File: src/rtl/mem_stage.sv
// mem_stage: memory-access stage of the pipelined MIPS core.
// Accepts one instruction per cycle from execute. Non-memory and misaligned
// instructions retire one cycle later. Aligned loads/stores go through a
// single-outstanding request/ready bus with big-endian lane steering, load
// extension and a bus-timeout watchdog.
module mem_stage #(
    parameter int unsigned TIMEOUT_CYCLES = 255
) (
    input  logic        clk,
    input  logic        rst,
    // execute stage
    input  logic        ex_valid,
    input  logic        ex_load,
    input  logic        ex_store,
    input  logic [1:0]  ex_size,
    input  logic        ex_unsigned,
    input  logic [31:0] ex_ea,
    input  logic [31:0] ex_dm_in,
    input  logic [31:0] ex_alu_res,
    input  logic [4:0]  ex_rd,
    input  logic        ex_wb_en,
    // data-memory bus
    output logic        mem_req,
    output logic        mem_we,
    output logic [31:0] mem_addr,
    output logic [3:0]  mem_be,
    output logic [31:0] mem_wdata,
    input  logic        mem_ready,
    input  logic [31:0] mem_rdata,
    // pipeline control and writeback
    output logic        stall,
    output logic        wb_valid,
    output logic        wb_en,
    output logic [4:0]  wb_rd,
    output logic [31:0] wb_data,
    output logic        adel,
    output logic        ades,
    output logic        buserr
);

    // Wide enough for the largest legal TIMEOUT_CYCLES (1023).
    localparam int unsigned CNT_W = 10;

    // The counter holds the number of REQ cycles already completed, so the
    // last permitted cycle is the one where it equals TIMEOUT_CYCLES-1.
    localparam logic [CNT_W-1:0] TIMEOUT_LAST = CNT_W'(TIMEOUT_CYCLES - 1);

    localparam logic [1:0] SZ_BYTE = 2'b00;
    localparam logic [1:0] SZ_HALF = 2'b01;

    typedef enum logic {
        IDLE,
        REQ
    } state_t;

    state_t           state;
    logic [1:0]       req_size;
    logic             req_unsigned;
    logic [4:0]       req_rd;
    logic [1:0]       req_k;
    logic [CNT_W-1:0] timeout_cnt;

    // ------------------------------------------------------------------
    // Lane helpers (big-endian: byte offset 0 lives in bits [31:24]).
    // Size 2'b11 falls into the word case everywhere.
    // ------------------------------------------------------------------

    function automatic logic is_misaligned(input logic [1:0] size, input logic [1:0] k);
        logic r;
        case (size)
            SZ_BYTE: r = 1'b0;
            SZ_HALF: r = k[0];
            default: r = (k != 2'b00);
        endcase
        return r;
    endfunction

    function automatic logic [3:0] lane_be(input logic [1:0] size, input logic [1:0] k);
        logic [3:0] r;
        case (size)
            SZ_BYTE: r = 4'b1000 >> k;
            SZ_HALF: r = k[1] ? 4'b0011 : 4'b1100;
            default: r = 4'b1111;
        endcase
        return r;
    endfunction

    function automatic logic [31:0] lane_wdata(input logic [1:0] size, input logic [31:0] d);
        logic [31:0] r;
        case (size)
            SZ_BYTE: r = {4{d[7:0]}};
            SZ_HALF: r = {2{d[15:0]}};
            default: r = d;
        endcase
        return r;
    endfunction

    function automatic logic [31:0] load_extract(
        input logic [1:0]  size,
        input logic [1:0]  k,
        input logic        uns,
        input logic [31:0] rdata
    );
        logic [7:0]  b;
        logic [15:0] h;
        logic [31:0] r;
        case (k)
            2'd0:    b = rdata[31:24];
            2'd1:    b = rdata[23:16];
            2'd2:    b = rdata[15:8];
            default: b = rdata[7:0];
        endcase
        h = k[1] ? rdata[15:0] : rdata[31:16];
        case (size)
            SZ_BYTE: r = uns ? {24'b0, b} : {{24{b[7]}}, b};
            SZ_HALF: r = uns ? {16'b0, h} : {{16{h[15]}}, h};
            default: r = rdata;
        endcase
        return r;
    endfunction

    // Request and stall are pure decodes of the state register, so neither
    // has a combinational path from mem_ready.
    assign mem_req = (state == REQ);
    assign stall   = (state == REQ);

    // Stage FSM: accept in IDLE, run the bus transaction in REQ, retire.
    always_ff @(posedge clk) begin
        if (rst) begin
            state        <= IDLE;
            mem_we       <= 1'b0;
            mem_addr     <= '0;
            mem_be       <= '0;
            mem_wdata    <= '0;
            wb_valid     <= 1'b0;
            wb_en        <= 1'b0;
            wb_rd        <= '0;
            wb_data      <= '0;
            adel         <= 1'b0;
            ades         <= 1'b0;
            buserr       <= 1'b0;
            req_size     <= '0;
            req_unsigned <= 1'b0;
            req_rd       <= '0;
            req_k        <= '0;
            timeout_cnt  <= '0;
        end else begin
            // NOTE: non-blocking assignments throughout, so every read in this
            // block sees the value from before the clock edge; the pulse
            // defaults below are simply overridden by later assignments.
            wb_valid <= 1'b0;
            wb_en    <= 1'b0;
            adel     <= 1'b0;
            ades     <= 1'b0;
            buserr   <= 1'b0;

            case (state)
                IDLE: begin
                    if (ex_valid) begin
                        if (!(ex_load || ex_store)) begin
                            wb_valid <= 1'b1;
                            wb_en    <= ex_wb_en;
                            wb_rd    <= ex_rd;
                            wb_data  <= ex_alu_res;
                        end else if (is_misaligned(ex_size, ex_ea[1:0])) begin
                            // No bus cycle; retire as an address exception.
                            // A set store bit wins over a set load bit.
                            wb_valid <= 1'b1;
                            wb_rd    <= ex_rd;
                            adel     <= !ex_store;
                            ades     <= ex_store;
                        end else begin
                            state        <= REQ;
                            mem_we       <= ex_store;
                            mem_addr     <= {ex_ea[31:2], 2'b00};
                            mem_be       <= lane_be(ex_size, ex_ea[1:0]);
                            mem_wdata    <= lane_wdata(ex_size, ex_dm_in);
                            req_size     <= ex_size;
                            req_unsigned <= ex_unsigned;
                            req_rd       <= ex_rd;
                            req_k        <= ex_ea[1:0];
                            timeout_cnt  <= '0;
                        end
                    end
                end

                REQ: begin
                    if (mem_ready) begin
                        state    <= IDLE;
                        wb_valid <= 1'b1;
                        wb_rd    <= req_rd;
                        if (!mem_we) begin
                            wb_en   <= (req_rd != 5'd0);
                            wb_data <= load_extract(req_size, req_k, req_unsigned, mem_rdata);
                        end
                    end else if (timeout_cnt == TIMEOUT_LAST) begin
                        // Give up on the bus and retire as a bus error.
                        state    <= IDLE;
                        wb_valid <= 1'b1;
                        buserr   <= 1'b1;
                    end else begin
                        timeout_cnt <= timeout_cnt + 1'b1;
                    end
                end

                default: state <= IDLE;
            endcase
        end
    end

endmodule

File: config.mk
export PLATFORM = asap7
export DESIGN_NAME = mem_stage
export DESIGN_NICKNAME = d
export VERILOG_FILES = /design/src/rtl/mem_stage.sv
export SDC_FILE = /design/constraint.sdc
export NUM_CORES = 1
export LEC_CHECK = 0
export ABC_AREA = 1
export BUFFER_PORTS_ARGS = -buffer_cell BUFx2_ASAP7_75t_R
export CAP_MARGIN = 20
export CORE_ASPECT_RATIO = 0.6
export CORE_MARGIN = 1
export CORE_UTILIZATION = 50
export CORNER = TC
export CTS_CLUSTER_DIAMETER = 40
export DETAILED_ROUTE_END_ITERATION = 7
export PLACE_DENSITY = 0.79
export SYNTH_ARGS = -nofsm -noshare
export SYNTH_HDL_FRONTEND = slang
export SYNTH_SLANG_ARGS = --single-unit
File: constraint.sdc
# times in ps, capacitances in fF
create_clock -name clk -period 370 [get_ports clk]
set_input_delay 37 -clock clk [delete_from_list [all_inputs] [get_ports clk]]
set_output_delay 37 -clock clk [all_outputs]
set_load 0.5 [all_outputs]
==> results of run 1 <==
-- cell families (layout without fill, tap and decap cells) --
group | count (synthesis) | in the layout | share of synthesized area (%)
AO/OA/AOI/OAI | 356 | 356 | 36.5
XOR/XNOR | 2 | 2 | 0.308
buffers and inverters | 216 | 657 | 11.6
flip-flops | 130 | 130 | 36.4
other | 1 | 2 | 0.0420
AND/OR/NAND/NOR | 170 | 170 | 15.1
-- cell usage after synthesis, types with 5 or more instances --
library cell  number
NAND2x1           52
BUFx2             36
INVx1            153
NAND3x1            5
BUFx3             14
DFFHQNx1         130
AND3x1             7
AO22x1             7
OA21x2           155
AO21x1            60
OAI21x1           33
NOR2x1            43
AND2x2            45
AO221x1            8
OAI22x1            8
AOI21x1           83
-- final timing paths --
check / from / slack [ps] / endpoint / depth (start not counted)
setup reg to reg: req_size[1]$_SDFFE_PP0P_ / 14 / wb_data[28]$_SDFFE_PP0P_ / 9
hold / removal: ex_dm_in[31] / 4 / mem_wdata[31]$_SDFFE_PP0P_ / 3
hold reg to reg: mem_be[2]$_SDFFE_PP0P_ / 55 / mem_be[2]$_SDFFE_PP0P_ / 1
setup / recovery: req_size[1]$_SDFFE_PP0P_ / 14 / wb_data[28]$_SDFFE_PP0P_ / 9
-- worst max-delay path, stage by stage, from the launching register on --
cell	delay, ps
DFFHQNx1	90
INVx4	42
NOR2x2	46
INVx3	12
AO21x2	30
AOI21x1	12
BUFx3	43
OAI21x1	20
AOI21x1	15
BUFx2	19
-- placed cells by master, fill, tap and decap left out, types with 3 or more instances in the layout --
| cell | Yosys | routed |
|---|---|---|
| BUFx2 | 36 | 453 |
| OA21x2 | 155 | 155 |
| INVx1 | 153 | 151 |
| DFFHQNx1 | 130 | 129 |
| AOI21x1 | 83 | 83 |
| AO21x1 | 60 | 60 |
| NAND2x1 | 52 | 52 |
| AND2x2 | 45 | 45 |
| NOR2x1 | 43 | 43 |
| OAI21x1 | 33 | 33 |
| BUFx10 | 1 | 21 |
| BUFx3 | 14 | 10 |
| AO221x1 | 8 | 8 |
| OAI22x1 | 8 | 8 |
| AND3x1 | 7 | 7 |
| AO22x1 | 7 | 7 |
| INVx2 | 3 | 5 |
| NAND3x1 | 5 | 5 |
| OR2x2 | 4 | 4 |
| NOR2x2 | 4 | 4 |
| BUFx24 | 0 | 4 |
| BUFx6f | 3 | 4 |
| INVx3 | 2 | 3 |
| OR3x1 | 3 | 3 |
| AND5x1 | 3 | 3 |
| BUFx4f | 1 | 3 |
-- area by class of cell --
type | instances | area share (%)
Inverter | 160 | 5.05
Clock inverter | 1 | 0.0510
Clock buffer | 30 | 4.59
Tie cell | 2 | 0.0613
Timing Repair Buffer | 466 | 24.1
Sequential cell | 130 | 26.6
Multi-Input combinational cell | 528 | 37.9
Tap cell | 82 | 1.67
-- registers in the layout, indices dropped and copies added, names as in the netlist --
| name | count |
|---|---|
| mem_wdata | 32 |
| wb_data | 32 |
| mem_addr | 30 |
| timeout_cnt | 10 |
| req_rd | 5 |
| wb_rd | 5 |
| mem_be | 4 |
| req_k | 2 |
| req_size | 2 |
| adel | 1 |
| ades | 1 |
| buserr | 1 |
| mem_req | 1 |
| mem_we | 1 |
| req_unsigned | 1 |
| wb_en | 1 |
| wb_valid | 1 |
-- report_power, final --
| part | leakage [nW] | internal, mW | switching, mW |
|---|---|---|---|
| Combinational | 95.0 | 0.152 | 0.142 |
| Clock | 9.98 | 0.371 | 0.174 |
| Sequential | 29.1 | 0.461 | 0.0141 |
| Total | 134 | 0.983 | 0.330 |
-- metrics by stage --
stage / hold slack, ps / instance area, µm² / util [%] / cells
3_5_place_dp: 52.7 / 122 / 59.2 / 1169
5_1_grt: 0.305 / 143 / 69.4 / 1399
4_1_cts: 0.00853 / 143 / 69.4 / 1397
6_report: 4.28 / 143 / 69.4 / 1399
2_1_floorplan: 43.8 / 104 / - / 876
3_3_place_gp: 54.2 / 122 / 59.2 / 1169
-- metal layers --
metal / track usage, % / up-vias / routed length, µm / part of all wire [%]
M5: 5.05 / 2 / 172 / 6.2
M1: - / 3691 / - / -
M3: 21.3 / 681 / 1200 / 43
M4: 4.50 / 209 / 316 / 11
M6: 0 / 0 / 0 / 0
M2: 29.9 / 4830 / 1100 / 39
M7: 0 / - / 0 / 0
==> run metrics, run 1 <==
status finished clean; multi-input logic area 54.2 µm²; post-place setup slack 32.0 ps; Yosys top cell by area DFFHQNx1; Worst EP required 440 ps; drt wl/cell 1.99 µm; first-pass GRT wire length 4320 µm; Post-CTS Hold Fix Bufs 197; clock latency on the worst-skew pair 84 ps; CTS Buf Count 17; Design Power 1.31 mW; Netlist cell types 34; clk slew on worst S/H paths 15 ps; Root Buffer BUFx4; Worst slew margin 56.3%; Ys Warns 1; area share of the largest cell type after synthesis 36.4%; CTS H-tree lvls 4; Post-synth ARST share 0%; vias in the first global route 8804; CP startpoint kind flip-flop; top post-synthesis cells by area DFFHQNx1, OA21x2, AOI21x1; max-cap violations 0; Final min period 356 ps; nets 1448; Core Area 206 µm²; critical path endpoint category flip-flop; final setup fails 0; Cell Pwr Density 9200 mW/mm²; register area share after synthesis 36.4%; WS Path Type flip-flop to flip-flop; Synth-to-Final Area Change 37.1%; # DRC 0; Max Clk Rate 2810 MHz; PnR worst setup slack 13.6 ps; CTS tree built; largest net degree at the start of global routing 73; Hold Path Class input port to flip-flop; global placer's final weighted congestion 0.570; Sink Count 130; RSZ-0062 raised after global routing false; layout cell share with drive strength beyond 1 54.7%; Mapped Area 104 µm²; Leakage 134 nW; Slew Viols, Final 0; post-route clock skew 5.50 ps; Fin Setup TNS 0 ps; post-CTS sizing 0; antenna fix cells 0; I/O pin count 256; Mean Syn Cell Area 0.119 µm²; GRT overflow 0; top_reg_cell synth DFFHQNx1; storage element area 37.9 µm²; first-pass detailed-route iteration total 4; post-DP HPWL 1960 µm; #FFs+latches synth 130; Rows 41; crit path DAT 426 ps; Post-CTS Setup Inserts 0; crit-path max FO 18; Die ar. 272 µm²; CTS max path bufs 2; actual slew at the worst max-slew pin 140 ps; Die Width 20.6 µm; count of final hold-check violations 0; Max VDD drop 5.53 mV; I/O Buffers 253; Gate Count Post-Synth 875; fillcell total 1063; die height 13.2 µm; gr usage total 12.3%; final wirelength 2780 µm; average vias per placed instance 6.73; Period Utilization, post-route 96.3%; Starting Density 50.7%; antenna-violating nets left 0; Via Count 9413; Initial DRC Count 166
Power figures use the tool's default switching activity.
==> run 2, diff against run 1 <==
--- a/config.mk
+++ b/config.mk
@@ -13,8 +13,11 @@
 export CORE_UTILIZATION = 50
 export CORNER = TC
 export CTS_CLUSTER_DIAMETER = 40
+export CTS_CLUSTER_SIZE = 12
 export DETAILED_ROUTE_END_ITERATION = 7
+export MAX_ROUTING_LAYER = M5
 export PLACE_DENSITY = 0.79
+export RECOVER_POWER = 50
 export SYNTH_ARGS = -nofsm -noshare
 export SYNTH_HDL_FRONTEND = slang
 export SYNTH_SLANG_ARGS = --single-unit
==> run metrics, run 2 (synthesized netlist as in run 1, its figures left out) <==
status finished clean; critical path endpoint category output pin; Rows 41 (unchanged); average vias per placed instance 6.70 (-0.48%); I/O Buffers 253 (unchanged); CTS H-tree lvls 4 (unchanged); most frequent cells in the layout BUFx2, OA21x2, INVx1; final wirelength 2780 µm (about the same); Design Power 1.18 mW (-9.9%); post-DP HPWL 1960 µm (-0.16%); Cell Pwr Density 8400 mW/mm² (-8.7%); Die Width 20.6 µm (unchanged); global placer's final weighted congestion 0.610 (+7.1%); Starting Density 50.7% (unchanged); post-route clock skew 6.04 ps (+0.543 ps); CTS tree built; Area after DPL 122 µm² (about the same); PnR worst setup slack 16.8 ps (+3.13 ps); first-pass detailed-route iteration total 4 (unchanged); post-place setup slack 32.0 ps (-0.0272 ps); I/O pin count 256 (unchanged); # DRC 0 (unchanged); Top Registers mem_wdata (32), wb_data (32), mem_addr (30); GRT overflow 0 (unchanged); CTS max path bufs 2 (unchanged); Finished Layout Cells 1396 (-0.21%); drt wl/cell 1.99 µm (+0.25%); Worst slew margin 29.1% (-27 points); count of final hold-check violations 0 (unchanged); Root Buffer BUFx4; antenna-violating nets left 0 (unchanged); Fin Setup TNS 0 ps (unchanged); most common cell after layout, fill and taps aside BUFx2; gr usage total 16.1% (+3.8 points); CP max-delay cell DFFHQNx2; Cell Chain, Critical Path BUFx6f, INVx1, BUFx3, BUFx2; M2 WL 1110 µm (+0.91%); final setup fails 0 (unchanged); multi-input logic area 54.2 µm² (unchanged); clk slew on worst S/H paths 15 ps (about the same); RSZ-0062 raised after global routing false; Via Count 9348 (-0.69%); post-CTS sizing 0 (unchanged); Period Utilization, post-route 95.5% (-0.85 points); WP buf/inv 4 (unchanged); post-layout instance area 141 µm² (-1.3%); Die ar. 272 µm² (unchanged); nets 1448 (unchanged); Slew Viols, Final 0 (unchanged); Post-CTS Hold Fix Bufs 193 (-2.0%); Initial DRC Count 189 (+14%); die height 13.2 µm (unchanged); Sink Count 130 (unchanged); WS Path Type flip-flop to output pin; Max VDD drop 3.52 mV (-36%); antenna fix cells 0 (unchanged); Final min period 353 ps (-3.13 ps); clock latency on the worst-skew pair 85 ps (about the same); Crit path largest cell delay 62 ps (-28 ps); Crit path max-delay family buffers and inverters; storage element area 37.9 µm² (unchanged); largest net degree at the start of global routing 73 (unchanged); Worst EP required 333 ps (-107 ps); M4 wire length 303 µm (-4.1%); layout cell share with drive strength beyond 1 54.5% (-0.26 points); Core Area 206 µm² (unchanged); Max Clk Rate 2830 MHz (+0.89%); Post-CTS Setup Inserts 0 (unchanged); Leakage 131 nW (-2.4%); Inst Count DP 1169 (unchanged); total length of routed M3 wires 1200 µm (about the same); first-pass GRT wire length 4340 µm (+0.58%); fillcell total 1071 (+0.75%); max-cap violations 0 (unchanged); Hold Path Class input port to flip-flop; CP startpoint kind flip-flop; crit-path max FO 38 (+20); vias in the first global route 8556 (-2.8%); Synth-to-Final Area Change 35.3%; actual slew at the worst max-slew pin 227 ps (+87.2 ps); crit path DAT 316 ps (-110 ps); CTS Buf Count 17 (unchanged)
## run 2: cell types whose count changed in the layout (fill, tap and decap cells not counted), moves of 2 or more
cell    change
BUFx10      -5
BUFx24      -3
BUFx4f      +3
INVx1       +2
INVx2       -2
INVx3       +2
## run 2: routing by layer
| layer | track usage, % | share of wire, % | vias up |
|---|---|---|---|
| M1 | - | - | 3688 |
| M2 | 30.2 | 40 | 4790 |
| M3 | 21.2 | 43 | 666 |
| M4 | 4.38 | 11 | 204 |
| M5 | 5.21 | 6.3 | 0 |
| M6 | - | 0 | 0 |
| M7 | - | 0 | - |
## run 2: layout make-up
cell class / instances / area share (%)
clock buffers: 25 / 3.25
clock inverters: 3 / 0.155
inverters: 160 / 5.10
multi-input cells: 528 / 38.4
flip-flops and latches: 130 / 26.9
well taps: 82 / 1.70
tie cells: 2 / 0.0621
repair buffers: 466 / 24.4
## run 2: stage by stage
stage,hold WS [ps],util (%)
after floorplan,43.8,-
after CTS,0.184,68.4
after global routing,0.181,68.5
after global placement,54.9,59.2
after detailed placement,51.9,59.2
final,4.52,68.5
## run 2: report_power, final
part	internal [mW]	switching [mW]	leakage [nW]
registers	0.461	0.0139	29.1
logic	0.152	0.142	95.0
clock network	0.250	0.164	6.86
## run 2: path summary, 6_finish.rpt
check / slack, ps / depth (start not counted) / startpoint / to
setup / recovery: 17 / 4 / mem_req$_SDFF_PP0_ / stall
hold / removal: 5 / 4 / mem_rdata[0] / wb_data[0]$_SDFFE_PP0P_
setup reg to reg: 19 / 9 / req_size[1]$_SDFFE_PP0P_ / wb_data[27]$_SDFFE_PP0P_
hold reg to reg: 55 / 1 / mem_be[3]$_SDFFE_PP0P_ / mem_be[3]$_SDFFE_PP0P_
## run 2: tightest hold or removal path, stage by stage
cell and delay, ps:
BUFx2 16, OA21x2 23, NAND2x1 15, AOI21x1 11
